<file path="src/rtl/ecc_pkg.sv">
// ecc_pkg
// Shared constants for the GF(2^128) ALU command sequencer: datapath and
// register-address widths, command opcodes, the sequencer state encoding
// and the default watchdog limit.
package ecc_pkg;

    localparam int ECC_DATA_W         = 128;
    localparam int ECC_NREGS          = 8;
    localparam int ECC_AW             = 3;
    localparam int ECC_TIMEOUT_CYCLES = 255;

    localparam logic [1:0] OP_ADD  = 2'b00;
    localparam logic [1:0] OP_MULT = 2'b01;
    localparam logic [1:0] OP_SQR  = 2'b10;
    localparam logic [1:0] OP_MOV  = 2'b11;

    typedef enum logic [1:0] {
        S_IDLE  = 2'd0,
        S_ISSUE = 2'd1,
        S_WAIT  = 2'd2
    } state_e;

endpackage

</file>
<file path="src/rtl/ecc_regfile.sv">
// ecc_regfile
// NREGS x DATA_W operand register file for the ALU sequencer.
// Ports:
//   clk_i              clock, rising edge
//   rst_ni             synchronous active-low clear of every entry
//   we_i/waddr_i/wdata_i   single synchronous write port
//   raddr_a_i/rdata_a_o    combinational read port (operand A)
//   raddr_b_i/rdata_b_o    combinational read port (operand B)
//   raddr_c_i/rdata_c_o    combinational read port (host read)
module ecc_regfile
    import ecc_pkg::*;
#(
    parameter int DATA_W = ECC_DATA_W,
    parameter int NREGS  = ECC_NREGS,
    parameter int AW     = ECC_AW
) (
    input  logic              clk_i,
    input  logic              rst_ni,
    input  logic              we_i,
    input  logic [AW-1:0]     waddr_i,
    input  logic [DATA_W-1:0] wdata_i,
    input  logic [AW-1:0]     raddr_a_i,
    output logic [DATA_W-1:0] rdata_a_o,
    input  logic [AW-1:0]     raddr_b_i,
    output logic [DATA_W-1:0] rdata_b_o,
    input  logic [AW-1:0]     raddr_c_i,
    output logic [DATA_W-1:0] rdata_c_o
);

    logic [DATA_W-1:0] mem_q [NREGS];

    // Storage: reset clears every entry, otherwise one write per cycle.
    always_ff @(posedge clk_i) begin
        if (!rst_ni) begin
            for (int i = 0; i < NREGS; i++) begin
                mem_q[i] <= '0;
            end
        end else if (we_i) begin
            mem_q[waddr_i] <= wdata_i;
        end
    end

    // Reads see pre-edge contents, so a write is never forwarded.
    assign rdata_a_o = mem_q[raddr_a_i];
    assign rdata_b_o = mem_q[raddr_b_i];
    assign rdata_c_o = mem_q[raddr_c_i];

endmodule

</file>
<file path="src/rtl/ecc_alu_sequencer.sv">
// ecc_alu_sequencer
// Command sequencer in front of the GF(2^128) ALU. Owns the operand
// register file, accepts register-to-register commands, fetches operands,
// strobes exactly one ALU enable, waits for alu_done_i and writes back.
// A watchdog aborts a command whose ALU never answers.
// Ports:
//   clk_i, rst_ni                       clock / synchronous active-low reset
//   cmd_valid_i, cmd_ready_o            command handshake
//   cmd_op_i, cmd_src_a_i, cmd_src_b_i, cmd_dst_i   command fields
//   wr_en_i, wr_addr_i, wr_data_i       host register load
//   wr_drop_o                           pulse: host load ignored
//   rd_addr_i, rd_data_o                host combinational read
//   alu_da_o, alu_db_o                  registered ALU operands
//   alu_add_en_o, alu_mult_en_o, alu_sqr_en_o   one-cycle ALU start strobes
//   alu_result_i, alu_done_i            ALU result and completion pulse
//   busy_o, op_done_o                   status / command retired pulse
//   timeout_err_o, err_clr_i            sticky watchdog flag and its clear
module ecc_alu_sequencer
    import ecc_pkg::*;
#(
    parameter int DATA_W         = ECC_DATA_W,
    parameter int NREGS          = ECC_NREGS,
    parameter int AW             = ECC_AW,
    parameter int TIMEOUT_CYCLES = ECC_TIMEOUT_CYCLES
) (
    input  logic              clk_i,
    input  logic              rst_ni,
    input  logic              cmd_valid_i,
    output logic              cmd_ready_o,
    input  logic [1:0]        cmd_op_i,
    input  logic [AW-1:0]     cmd_src_a_i,
    input  logic [AW-1:0]     cmd_src_b_i,
    input  logic [AW-1:0]     cmd_dst_i,
    input  logic              wr_en_i,
    input  logic [AW-1:0]     wr_addr_i,
    input  logic [DATA_W-1:0] wr_data_i,
    output logic              wr_drop_o,
    input  logic [AW-1:0]     rd_addr_i,
    output logic [DATA_W-1:0] rd_data_o,
    output logic [DATA_W-1:0] alu_da_o,
    output logic [DATA_W-1:0] alu_db_o,
    output logic              alu_mult_en_o,
    output logic              alu_add_en_o,
    output logic              alu_sqr_en_o,
    input  logic [DATA_W-1:0] alu_result_i,
    input  logic              alu_done_i,
    output logic              busy_o,
    output logic              op_done_o,
    output logic              timeout_err_o,
    input  logic              err_clr_i
);

    localparam int CW = $clog2(TIMEOUT_CYCLES + 1);

    state_e            state_q, state_d;
    logic [AW-1:0]     dst_q, dst_d;
    logic [DATA_W-1:0] da_q, da_d;
    logic [DATA_W-1:0] db_q, db_d;
    logic              addEn_q, addEn_d;
    logic              multEn_q, multEn_d;
    logic              sqrEn_q, sqrEn_d;
    logic [CW-1:0]     count_q, count_d;
    logic              opDone_q, opDone_d;
    logic              wrDrop_q, wrDrop_d;
    logic              timeoutErr_q, timeoutErr_d;

    logic              rfWe;
    logic [AW-1:0]     rfWaddr;
    logic [DATA_W-1:0] rfWdata;
    logic [DATA_W-1:0] srcAData;
    logic [DATA_W-1:0] srcBData;

    ecc_regfile #(
        .DATA_W (DATA_W),
        .NREGS  (NREGS),
        .AW     (AW)
    ) u_regfile (
        .clk_i     (clk_i),
        .rst_ni    (rst_ni),
        .we_i      (rfWe),
        .waddr_i   (rfWaddr),
        .wdata_i   (rfWdata),
        .raddr_a_i (cmd_src_a_i),
        .rdata_a_o (srcAData),
        .raddr_b_i (cmd_src_b_i),
        .rdata_b_o (srcBData),
        .raddr_c_i (rd_addr_i),
        .rdata_c_o (rd_data_o)
    );

    // Next-state logic. The register file has one write port: in IDLE it
    // belongs to the host unless a MOV is accepted, in which case the MOV
    // takes it and the host load is reported as dropped. In WAIT it carries
    // the ALU write-back. count_q holds the number of WAIT cycles already
    // spent without alu_done, so the abort fires on the last allowed one.
    always_comb begin
        state_d      = state_q;
        dst_d        = dst_q;
        da_d         = da_q;
        db_d         = db_q;
        addEn_d      = 1'b0;
        multEn_d     = 1'b0;
        sqrEn_d      = 1'b0;
        count_d      = count_q;
        opDone_d     = 1'b0;
        wrDrop_d     = 1'b0;
        timeoutErr_d = timeoutErr_q & ~err_clr_i;
        rfWe         = 1'b0;
        rfWaddr      = wr_addr_i;
        rfWdata      = wr_data_i;

        case (state_q)
            S_IDLE: begin
                rfWe = wr_en_i;
                if (cmd_valid_i) begin
                    if (cmd_op_i == OP_MOV) begin
                        wrDrop_d = wr_en_i;
                        rfWe     = 1'b1;
                        rfWaddr  = cmd_dst_i;
                        rfWdata  = srcAData;
                        opDone_d = 1'b1;
                    end else begin
                        dst_d    = cmd_dst_i;
                        da_d     = srcAData;
                        db_d     = srcBData;
                        addEn_d  = (cmd_op_i == OP_ADD);
                        multEn_d = (cmd_op_i == OP_MULT);
                        sqrEn_d  = (cmd_op_i == OP_SQR);
                        state_d  = S_ISSUE;
                    end
                end
            end
            S_ISSUE: begin
                wrDrop_d = wr_en_i;
                count_d  = '0;
                state_d  = S_WAIT;
            end
            S_WAIT: begin
                wrDrop_d = wr_en_i;
                if (alu_done_i) begin
                    rfWe     = 1'b1;
                    rfWaddr  = dst_q;
                    rfWdata  = alu_result_i;
                    opDone_d = 1'b1;
                    state_d  = S_IDLE;
                end else if (count_q == CW'(TIMEOUT_CYCLES - 1)) begin
                    timeoutErr_d = 1'b1;
                    state_d      = S_IDLE;
                end else begin
                    count_d = count_q + CW'(1);
                end
            end
            default: begin
                state_d = S_IDLE;
            end
        endcase
    end

    // State and output registers, all cleared by reset.
    always_ff @(posedge clk_i) begin
        if (!rst_ni) begin
            state_q      <= S_IDLE;
            dst_q        <= '0;
            da_q         <= '0;
            db_q         <= '0;
            addEn_q      <= 1'b0;
            multEn_q     <= 1'b0;
            sqrEn_q      <= 1'b0;
            count_q      <= '0;
            opDone_q     <= 1'b0;
            wrDrop_q     <= 1'b0;
            timeoutErr_q <= 1'b0;
        end else begin
            state_q      <= state_d;
            dst_q        <= dst_d;
            da_q         <= da_d;
            db_q         <= db_d;
            addEn_q      <= addEn_d;
            multEn_q     <= multEn_d;
            sqrEn_q      <= sqrEn_d;
            count_q      <= count_d;
            opDone_q     <= opDone_d;
            wrDrop_q     <= wrDrop_d;
            timeoutErr_q <= timeoutErr_d;
        end
    end

    assign cmd_ready_o   = (state_q == S_IDLE) && rst_ni;
    assign busy_o        = (state_q != S_IDLE);
    assign alu_da_o      = da_q;
    assign alu_db_o      = db_q;
    assign alu_add_en_o  = addEn_q;
    assign alu_mult_en_o = multEn_q;
    assign alu_sqr_en_o  = sqrEn_q;
    assign op_done_o     = opDone_q;
    assign wr_drop_o     = wrDrop_q;
    assign timeout_err_o = timeoutErr_q;

endmodule

</file>
<file path="config.mk">
export PLATFORM = ihp-sg13g2
export DESIGN_NAME = ecc_alu_sequencer
export DESIGN_NICKNAME = d
export VERILOG_FILES = /design/src/rtl/ecc_pkg.sv /design/src/rtl/ecc_regfile.sv /design/src/rtl/ecc_alu_sequencer.sv
export SDC_FILE = /design/constraint.sdc
export NUM_CORES = 2
export LEC_CHECK = 0
export CORE_MARGIN = 25
export CORE_UTILIZATION = 51
export DETAILED_ROUTE_END_ITERATION = 12
export DONT_BUFFER_PORTS = 1
export PLACE_DENSITY = 0.68
export SYNTH_ARGS = -nofsm -noshare
export SYNTH_HDL_FRONTEND = slang
export SYNTH_SLANG_ARGS = --single-unit
</file>
<file path="constraint.sdc">
create_clock -name clk_i -period 4.2 [get_ports clk_i]
set_clock_uncertainty 0.05 [all_clocks]
set_input_delay 0.63 -clock clk_i [delete_from_list [all_inputs] [get_ports clk_i]]
set_output_delay 0.63 -clock clk_i [all_outputs]
set_load 0.03 [all_outputs]
</file>
<file path="ihp-sg13g2_excerpts/config.mk">
# From ihp-sg13g2/config.mk (excerpt)
# A value set with ?= is a default, which the design's own settings replace.
export DONT_USE_CELLS += \
sg13g2_lgcp_1 \
sg13g2_sighold \
sg13g2_slgcp_1 \
sg13g2_dfrbp_2
export IO_PLACER_V ?= Metal2
export IO_PLACER_H ?= Metal3
export MIN_ROUTING_LAYER    ?= Metal2
export MAX_ROUTING_LAYER    ?= Metal5
</file>
<file path="ihp-sg13g2_excerpts/tech.lef">
# From ihp-sg13g2/lef/sg13g2_tech.lef (excerpt)
LAYER Metal1
  TYPE ROUTING ;
  DIRECTION HORIZONTAL ;
  PITCH 0.42 ;
  WIDTH 0.16 ;
END Metal1
LAYER Metal2
  TYPE ROUTING ;
  DIRECTION VERTICAL ;
  PITCH 0.48 ;
  WIDTH 0.20 ;
END Metal2
LAYER Metal3
  TYPE ROUTING ;
  DIRECTION HORIZONTAL ;
  PITCH 0.42 ;
  WIDTH 0.20 ;
END Metal3
LAYER Metal4
  TYPE ROUTING ;
  DIRECTION VERTICAL ;
  PITCH 0.48 ;
  WIDTH 0.20 ;
END Metal4
LAYER Metal5
  TYPE ROUTING ;
  DIRECTION HORIZONTAL ;
  PITCH 0.42 ;
  WIDTH 0.20 ;
END Metal5
# From ihp-sg13g2/lef/sg13g2_stdcell.lef (excerpt)
SITE CoreSite
  CLASS CORE ;
  SIZE 0.48 BY 3.78 ;
END CoreSite
</file>
<file path="ihp-sg13g2_excerpts/setRC.tcl">
# From ihp-sg13g2/setRC.tcl (excerpt)
# kohm/um and pF/um, for estimates until the routed wires are extracted.
set_layer_rc -layer Metal2 -resistance 2.53519E-03 -capacitance 1.69121E-04
set_layer_rc -layer Metal3 -resistance 1.54329E-03 -capacitance 1.82832E-04
set_layer_rc -layer Metal4 -resistance 6.31424E-04 -capacitance 1.66454E-04
set_layer_rc -layer Metal5 -resistance 6.84051E-04 -capacitance 8.57431E-05
set_wire_rc -signal -resistance 2.07259E-03 -capacitance 1.73072E-04
set_wire_rc -clock -resistance 2.48603E-03 -capacitance 1.44812E-04
</file>
<file path="ihp-sg13g2_excerpts/cells.lib">
/* An excerpt, not the whole library; the values are those that the flow read. Cells: for some kinds
   of gate, the type with the most instances after synthesis. It also covers part of the worst setup
   path after synthesis. Some of that path's arcs have their delay table, in full. Where several
   tables fit an arc's edges, the slowest sets its delay; tables that set no delay on this path are
   left out. Further tables are examples, with their first few index points only. Other cells,
   attributes and tables are omitted. */
/* ihp-sg13g2/lib/sg13g2_stdcell_typ_1p20V_25C.lib */
library (sg13g2_stdcell_typ_1p20V_25C) {
  delay_model : table_lookup;
  capacitive_load_unit (1,pf);
  leakage_power_unit : "1pW";
  time_unit : "1ns";
  voltage_unit : "1V";
  input_threshold_pct_fall : 50;
  input_threshold_pct_rise : 50;
  nom_temperature : 25;
  nom_voltage : 1.2;
  output_threshold_pct_fall : 50;
  output_threshold_pct_rise : 50;
  slew_lower_threshold_pct_fall : 20;
  slew_lower_threshold_pct_rise : 20;
  slew_upper_threshold_pct_fall : 80;
  slew_upper_threshold_pct_rise : 80;
  operating_conditions (sg13g2_stdcell_typ_1p20V_25C) {
    process : 1;
    temperature : 25;
    voltage : 1.2;
  }
  power_lut_template (POWER_7x7ds1) {
    variable_1 : input_transition_time;
    variable_2 : total_output_net_capacitance;
  }
  lu_table_template (TIMING_DELAY_7x7ds1) {
    variable_1 : input_net_transition;
    variable_2 : total_output_net_capacitance;
  }
  power_lut_template (passive_POWER_7x1ds1) {
    variable_1 : input_transition_time;
  }
  cell (sg13g2_and2_1) {
    area : 9.072;
    cell_leakage_power : 137.61;
    pin (X) {
      direction : "output";
      function : "(A*B)";
    }
    pin (A) {
      direction : "input";
      capacitance : 0.00254256;
    }
    pin (B) {
      direction : "input";
      capacitance : 0.00253612;
    }
  }
  cell (sg13g2_buf_1) {
    area : 7.2576;
    cell_leakage_power : 110.317;
    pin (X) {
      direction : "output";
      function : "A";
    }
    pin (A) {
      direction : "input";
      capacitance : 0.00226339;
    }
  }
  cell (sg13g2_buf_2) {
    area : 9.072;
    pin (X) {
      direction : "output";
      function : "A";
      timing () {
        related_pin : "A";
        timing_sense : positive_unate;
        timing_type : combinational;
        cell_rise (TIMING_DELAY_7x7ds1) {
          index_1 ("0.0186, 0.0966, 0.174, 0.3294, 0.6408, 1.263, 2.5074");
          index_2 ("0.001, 0.0468, 0.078, 0.1296, 0.216, 0.36, 0.6");
          values ( \
            "0.0560683, 0.126202, 0.169967, 0.241918, 0.362315, 0.562233, 0.895548", \
            "0.0935084, 0.164723, 0.20844, 0.280341, 0.400506, 0.601202, 0.934418", \
            "0.117733, 0.190429, 0.234213, 0.306203, 0.42641, 0.626761, 0.960431", \
            "0.152792, 0.229717, 0.272788, 0.344359, 0.46425, 0.664215, 0.997503", \
            "0.200937, 0.287749, 0.330368, 0.401223, 0.520785, 0.719891, 1.05289", \
            "0.26609, 0.368462, 0.411913, 0.48229, 0.601108, 0.800279, 1.13212", \
            "0.354724, 0.48041, 0.528316, 0.600564, 0.719995, 0.917843, 1.24889" \
          );
        }
      }
    }
    pin (A) {
      direction : "input";
      capacitance : 0.00261926;
    }
  }
  cell (sg13g2_dfrbpq_1) {
    area : 48.9888;
    cell_leakage_power : 510.516;
    pin (Q) {
      direction : "output";
      function : "IQ";
    }
    pin (CLK) {
      direction : "input";
      capacitance : 0.00276968;
      internal_power () {
        rise_power (passive_POWER_7x1ds1) {
          index_1 ("0.0186, 0.0966");
          values ( \
            "0.0110468, 0.0106605" \
          );
        }
      }
    }
    pin (D) {
      direction : "input";
      capacitance : 0.00141962;
    }
    pin (RESET_B) {
      direction : "input";
      capacitance : 0.00508666;
    }
    ff (IQ,IQN) {
      clear : "RESET_B'";
      clocked_on : "CLK";
      next_state : "D";
    }
  }
  cell (sg13g2_mux2_1) {
    area : 18.144;
    cell_leakage_power : 246.339;
    pin (X) {
      direction : "output";
      function : "(!S*A0)+(S*A1)";
      internal_power () {
        related_pin : "S";
        rise_power (POWER_7x7ds1) {
          index_1 ("0.0186, 0.0966");
          index_2 ("0.001, 0.0234, 0.039");
          values ( \
            "0.00907677, 0.00945737, 0.00948487", \
            "0.00898543, 0.00934673, 0.00940513" \
          );
        }
      }
    }
    pin (A0) {
      direction : "input";
      capacitance : 0.00278055;
    }
    pin (A1) {
      direction : "input";
      capacitance : 0.00288461;
    }
    pin (S) {
      direction : "input";
      capacitance : 0.00505031;
    }
  }
  cell (sg13g2_mux4_1) {
    area : 38.1024;
    pin (X) {
      direction : "output";
      function : "(A0*(!S0*!S1))+(A1*(S0*!S1))+(A2*(!S0*S1))+(A3*(S0*S1))";
      timing () {
        related_pin : "S0";
        timing_sense : negative_unate;
        timing_type : combinational;
        when : "(A2 * !A3 * S1)";
        cell_fall (TIMING_DELAY_7x7ds1) {
          index_1 ("0.0186, 0.0966, 0.174, 0.3294, 0.6408, 1.263, 2.5074");
          index_2 ("0.001, 0.0234, 0.039, 0.0648, 0.108, 0.18, 0.3");
          values ( \
            "0.194835, 0.275779, 0.316005, 0.376246, 0.473544, 0.633285, 0.898353", \
            "0.234428, 0.315231, 0.355565, 0.416041, 0.513167, 0.672991, 0.938279", \
            "0.259685, 0.3404, 0.380296, 0.440952, 0.538142, 0.697789, 0.963171", \
            "0.296848, 0.377372, 0.417106, 0.477745, 0.574825, 0.734406, 0.999884", \
            "0.352369, 0.433161, 0.472763, 0.533236, 0.630368, 0.789764, 1.05485", \
            "0.432988, 0.514317, 0.554269, 0.61458, 0.711835, 0.871289, 1.13639", \
            "0.545097, 0.628162, 0.66899, 0.729649, 0.827378, 0.987331, 1.25271" \
          );
        }
      }
    }
    pin (A0) {
      direction : "input";
      capacitance : 0.0027824;
    }
    pin (A1) {
      direction : "input";
      capacitance : 0.00275974;
    }
    pin (A2) {
      direction : "input";
      capacitance : 0.00278105;
    }
    pin (A3) {
      direction : "input";
      capacitance : 0.00284281;
    }
    pin (S0) {
      direction : "input";
      capacitance : 0.00824878;
    }
    pin (S1) {
      direction : "input";
      capacitance : 0.00501805;
    }
  }
}
</file>
# Word-level counts from Yosys, hierarchy flattened
# Memory sizes are Yosys's and may differ from the RTL's. A register that Yosys moved wholly into a read port is not among the register bits.
# Cells that the tools add are included.
[word_totals]
register_bits = 147
mem_bits_rw = 1024
input_bits = 279
output_inout_bits = 392
wordCells = 77
n_memories = 1
[classes]
n_addsub = 1
n_eq_ne = 11
n_mux = 36
bitwise = 6
reduce_logical = 12
[memory_table]
columns = ["name", "depth", "width", "read_ports", "rd_clocked_by_memory_dff", "wr", "line_no", "rtl"]
rows = [
  ["u_regfile.mem_q", 8, 128, 3, 1, 8, "ecc_regfile.sv:30", "logic [DATA_W-1:0] mem_q [NREGS];"],
]
[ops]
columns = ["op", "n"]
rows = [
  ["$mux W128", 4],
  ["$pmux W128 S2", 1],
  ["$reduce_or A128 Y1", 1],
  ["$mux W8", 2],
  ["$pmux W8 S2", 1],
  ["$mux W1", 15],
  ["$mux W3", 4],
  ["$reduce_and A3 Y1", 3],
  ["$add A8 B1 Y8 const B", 1],
  ["$eq A8 B8 Y1 const B", 1],
  ["$mux W2", 4],
  ["$ne A2 B2 Y1 const B", 4],
  ["$eq A2 B2 Y1 const B", 3],
  ["$pmux W1 S2", 3],
  ["$pmux W2 S3", 1],
  ["$pmux W3 S2", 1],
  ["$not A1 Y1", 5],
  ["$eq A2 B1 Y1 const B", 2],
  ["$logic_not A2 Y1", 2],
  ["$reduce_bool A2 Y1", 2],
  ["$reduce_or A4 Y1", 1],
  ["$ne A3 B3 Y1 const B", 1],
  ["$reduce_or A2 Y1", 1],
  ["$and A1 B1 Y1", 1],
  ["2 further kinds", 2],
]

# Longest topological paths before layout
[depth]
word_depth = 9
depth_mapped = 13

# Hierarchy
# Synthesis repeated with hierarchy kept, for this count alone.
[unflattened]
cells_unflattened = 7227
hier_area_um2 = 155817.5
[modules_own_cells]
columns = ["module", "instances", "cells_each", "area_each_um2"]
rows = [
  ["ecc_regfile", 1, 5859, 129319.5],
  ["ecc_alu_sequencer", 1, 1368, 26498.0],
]

# Worst setup path before layout
# No wires, ideal clock.
[synth_timing]
path_type = "input-to-output"
startpoint = "input rd_addr_i[2]"
endpoint = "output rd_data_o[65]"
arrival_time_ns = 1.601
setup_slack_ns = 1.919
cell_stages = 5
cell_sequence = "buf_1 buf_2 buf_2 mux4_1 mux2_1"
[synth_via]
elab_chain_len = 1
[synth_lines]
columns = ["element", "line_no", "rtl"]
rows = [
  ["start: declaration", "ecc_alu_sequencer.sv:38", "input logic [AW-1:0] rd_addr_i,"],
  ["$mem_v2 Z8 W128", "n/a", ""],
  ["end: declaration", "ecc_alu_sequencer.sv:39", "output logic [DATA_W-1:0] rd_data_o,"],
]
# No other way between the ends.

# Final worst setup path
[layout_timing]
startpoint = "input rd_addr_i[2]"
endpoint = "output rd_data_o[4]"
# The elaborated chain is that of the path after synthesis.

# Cells and area after synthesis, for the excerpt's cell types
[synth_cells_by_type]
columns = ["cell_type", "n", "area_um2"]
rows = [
  ["mux2_1", 1791, 32495.9],
  ["buf_1", 1337, 9703.4],
  ["dfrbpq_1", 1299, 63636.5],
  ["and2_1", 1029, 9335.1],
  ["mux4_1", 639, 24347.4],
  ["buf_2", 178, 1614.8],
  ["types not in the excerpt (30)", 1705, 18109.4],
  ["all cells", 7978, 159242.5],
]

# Worst setup path after synthesis, arc by arc
# No wires, ideal clock.
[synth_launch]
path_type = "input-to-output"
port_arrival_ns = 0.6300
[synth_arcs]
columns = ["cell_type", "pins", "edges", "input_slew_ns", "fanout", "load_cap_pF", "arc_delay_ns", "out_arrival_ns"]
rows = [
  ["buf_1", "A to X", "rise to rise", 0.0000, 5, 0.0118, 0.0734, 0.7034],
  ["buf_2", "A to X", "rise to rise", 0.0573, 9, 0.0670, 0.1736, 0.8770],
  ["buf_2", "A to X", "rise to rise", 0.1450, 10, 0.0983, 0.2529, 1.1299],
  ["mux4_1", "S0 to X", "rise to fall", 0.2085, 1, 0.0028, 0.2746, 1.4045],
  ["mux2_1", "A1 to X", "fall to fall", 0.0407, 1, 0.0300, 0.1969, 1.6014],
]
[synth_path_end]
arrival_time_ns = 1.6014
required_ns = 3.5200
setup_slack_ns = 1.9186

==> qor.yml <==
areaGrowthSynthToFinish_pct: 4.46
setup_ws_ns: 0.632
fillerInstances: 16100
die-area_um2: 371000
clkTransAtPathRegs_ns: 0.03
worstHoldStart: "cmd_op_i[1]"
holdWs_ns: 0.201
cts_sinks: 1299
tightest_slew_ns: 0.907
ioPinCount: 671
gr-total-overflow: 0
viasPerCell: 6.75
ys.flop_type: "dfrbpq_1"
irDropWorstVdd_mv: 5.29
p_per_area_nw_per_um2: 193
critPathLaunchType: "input pin"
yosysSeqAreaShare_pct: 40.0
yosysMostFrequentCell: "mux2_1"
drt-initial-drc-count: 3272
cp-startpoint: "rd_addr_i[2]"
syn_avg_cell_area_um2: 20.0
vias: 56900
rsz0062_at_grt: "false"
fp.coreArea_um2: 310000
final_layout_size_suffix_gt1_share_pct: 3.44
nets: 8709
rr_startpoint: "state_q[0]$_SDFFE_PN0P_"
grt_pass1_vias: 58900
portBuffers: 0
drv_cap: 0
nWellTaps: 0
synth-compound-area-share_pct: 0.910
wl_per_cell_um: 42.6
gp_congestion: 0.558
dpl_cell_area_um2: 156000
wirelength_um: 359000
synth_area_leaders: "dfrbpq_1 (40%), mux2_1 (20%), mux4_1 (15%)"
r2r_end: "u_regfile.mem_q[6][6]$_SDFFCE_PN0P_"
cts_buffer_depth: 4
drv_fanout: 3
groute.usage.overall_pct: 12.1
synth_xor_area_share_pct: 0.00912
synth.area.mux_share_pct: 35.7
violations: "fanout limit"
start_util_pct: 51.3
setup_violations: 0
tritoncts: "done"
clock.fmax_mhz: 280
totalNegativeSetupSlack_ns: 0
postCtsResizedCells: 0
drc: 0
clockRootBuffer: "buf_16"
finalHoldViolations: 0
antenna_found_initial: 6
place_ws_ns: 0.514
critPathKind: "in -> out"
yosys-top-cells-count: "mux2_1 (1791), buf_1 (1337), dfrbpq_1 (1299)"
syn_area_um2: 159000
p_leak_nw: 10000
cp_max_fo: 31
hold_depth: 1
timing.final.crit_period_ns: 3.57
post-route-period-util_pct: 85.0
cts.htree.levels: 5
dr.pass1.iters: 5
num_rows: 147
die_x_um: 609
r2r_slack_ns: 1.22
ant_nets: 0
cts_setup_buffers: 0
design_area_um2: 166000
synthSimpleGateAreaFrac_pct: 12.1
cts_hold_buf: 0
synth-seq-cells: 1299
reg2regPathDepth: 10
min_to: "alu_add_en_o$_SDFF_PP0_"
cp-end-kind: "output pin"
grt_pass1_wl_um: 513000
yosysTopAreaCellShare_pct: 40.0
grt_max_degree: 257
cts_buffers: 212
dp_hpwl_um: 261000
worst_ep_arrival_time_ns: 2.89
worstHoldPathType: "in -> reg"
die_y_um: 609
synth_area_leader_cell: "dfrbpq_1"
clk_latency_ns: 0.46
synth_comb_area_leader: "multiplexers"
outcome: "complete, but fails checks"
finalMaxSlewViolations: 0
crit_required_ns: 3.52
maxSlewHeadroom_pct: 63.8
ys.warnings.count: 1
ys_types: 36
synthCells: 7978
[layout by cell type (no fill, tap or decap)]
cell type	synthesis	final
nor2_1	265	265
mux2_1	1791	1791
nor4_2	1	1
buf_4	190	16
buf_1	1337	682
tiehi	1	1299
dfrbpq_1	1299	1299
or2_1	1	1
mux4_1	639	639
antennanp	0	1
nand3_1	265	265
nor2_2	1	1
or4_1	1	1
a22oi_1	3	3
a21oi_1	139	139
and3_2	1	1
and3_1	6	6
nor2b_1	6	6
or3_1	6	6
nand4_1	9	9
and2_1	1029	1029
nand2b_1	4	4
a221oi_1	5	5
inv_2	2	2
xnor2_1	1	1
nand3b_1	2	2
a21o_1	3	3
and4_1	1	1
buf_16	66	216
inv_1	13	13
nor3_2	2	2
nor3_1	132	132
nor4_1	2	2
buf_2	178	37
nand2_1	534	534
o21ai_1	5	5
buf_8	38	14
[final cells by class]
type                    count  area [µm²]  area share, %
multi-input cells        4854       77500           46.6
flip-flops and latches   1299       63600           38.3
clock buffers             216        9800           5.89
tie cells                1299        9430           5.67
repair buffers            749        5850           3.52
inverters                  15        85.3         0.0513
diodes                      1        5.44        0.00327
[registers in the layout (all words and copies together) (netlist names), 2 cells and up]
name             flops
alu_da_o           128
u_regfile.mem_q   1024
count_q              8
dst_q                3
state_q              2
alu_db_o           128
[critical path, cell delays in order]
cell	delay (ns)
buf_8	0.07
buf_1	0.17
buf_1	0.21
buf_1	0.30
buf_1	0.43
buf_1	0.47
mux4_1	0.34
mux2_1	0.23
[power breakdown]
| part | switching [mW] | internal, mW | total, mW |
|---|---|---|---|
| clock | 4.02 | 7.49 | 11.5 |
| sequential | 0.384 | 17.3 | 17.7 |
| combinational | 1.30 | 1.50 | 2.80 |
[how the worst max path moves through the flow]
stage / end / slack, ns / cells past startpoint
2_1_floorplan: rd_data_o[65] / 1.92 / 5
3_3_place_gp: rd_data_o[7] / 0.55 / 8
3_5_place_dp: rd_data_o[4] / 0.51 / 8
4_1_cts: rd_data_o[4] / 0.53 / 8
5_1_grt: rd_data_o[4] / 0.43 / 8
6_report: rd_data_o[4] / 0.63 / 8
[routing by layer]
layer	track usage, %	vias to the layer above	part of all wire, %	routed length, µm
Metal1	-	28300	-	-
Metal4	0.215	14	2.5	8900
Metal2	28.9	27500	52	185000
Metal5	0	-	0.029	104
Metal3	20.0	1143	46	165000
[stage by stage]
stage	cells	power, mW	utilization (%)
final	8433	32.0	53.6
after CTS	8430	32.1	53.6
after global routing	8432	32.9	53.6
after floorplan	9276	20.3	-
after global placement	8214	20.6	50.5
after detailed placement	8214	20.7	50.5
[logic make-up after synthesis]
logic type	Yosys count
and+or+nand+nor	2268
muxes	2430
other	1
DFF	1299
xor gates and xnor gates	1
AOI/OAI and AO/OA	155
buffers and inverters	1824
(Power assumes the default switching activity.)
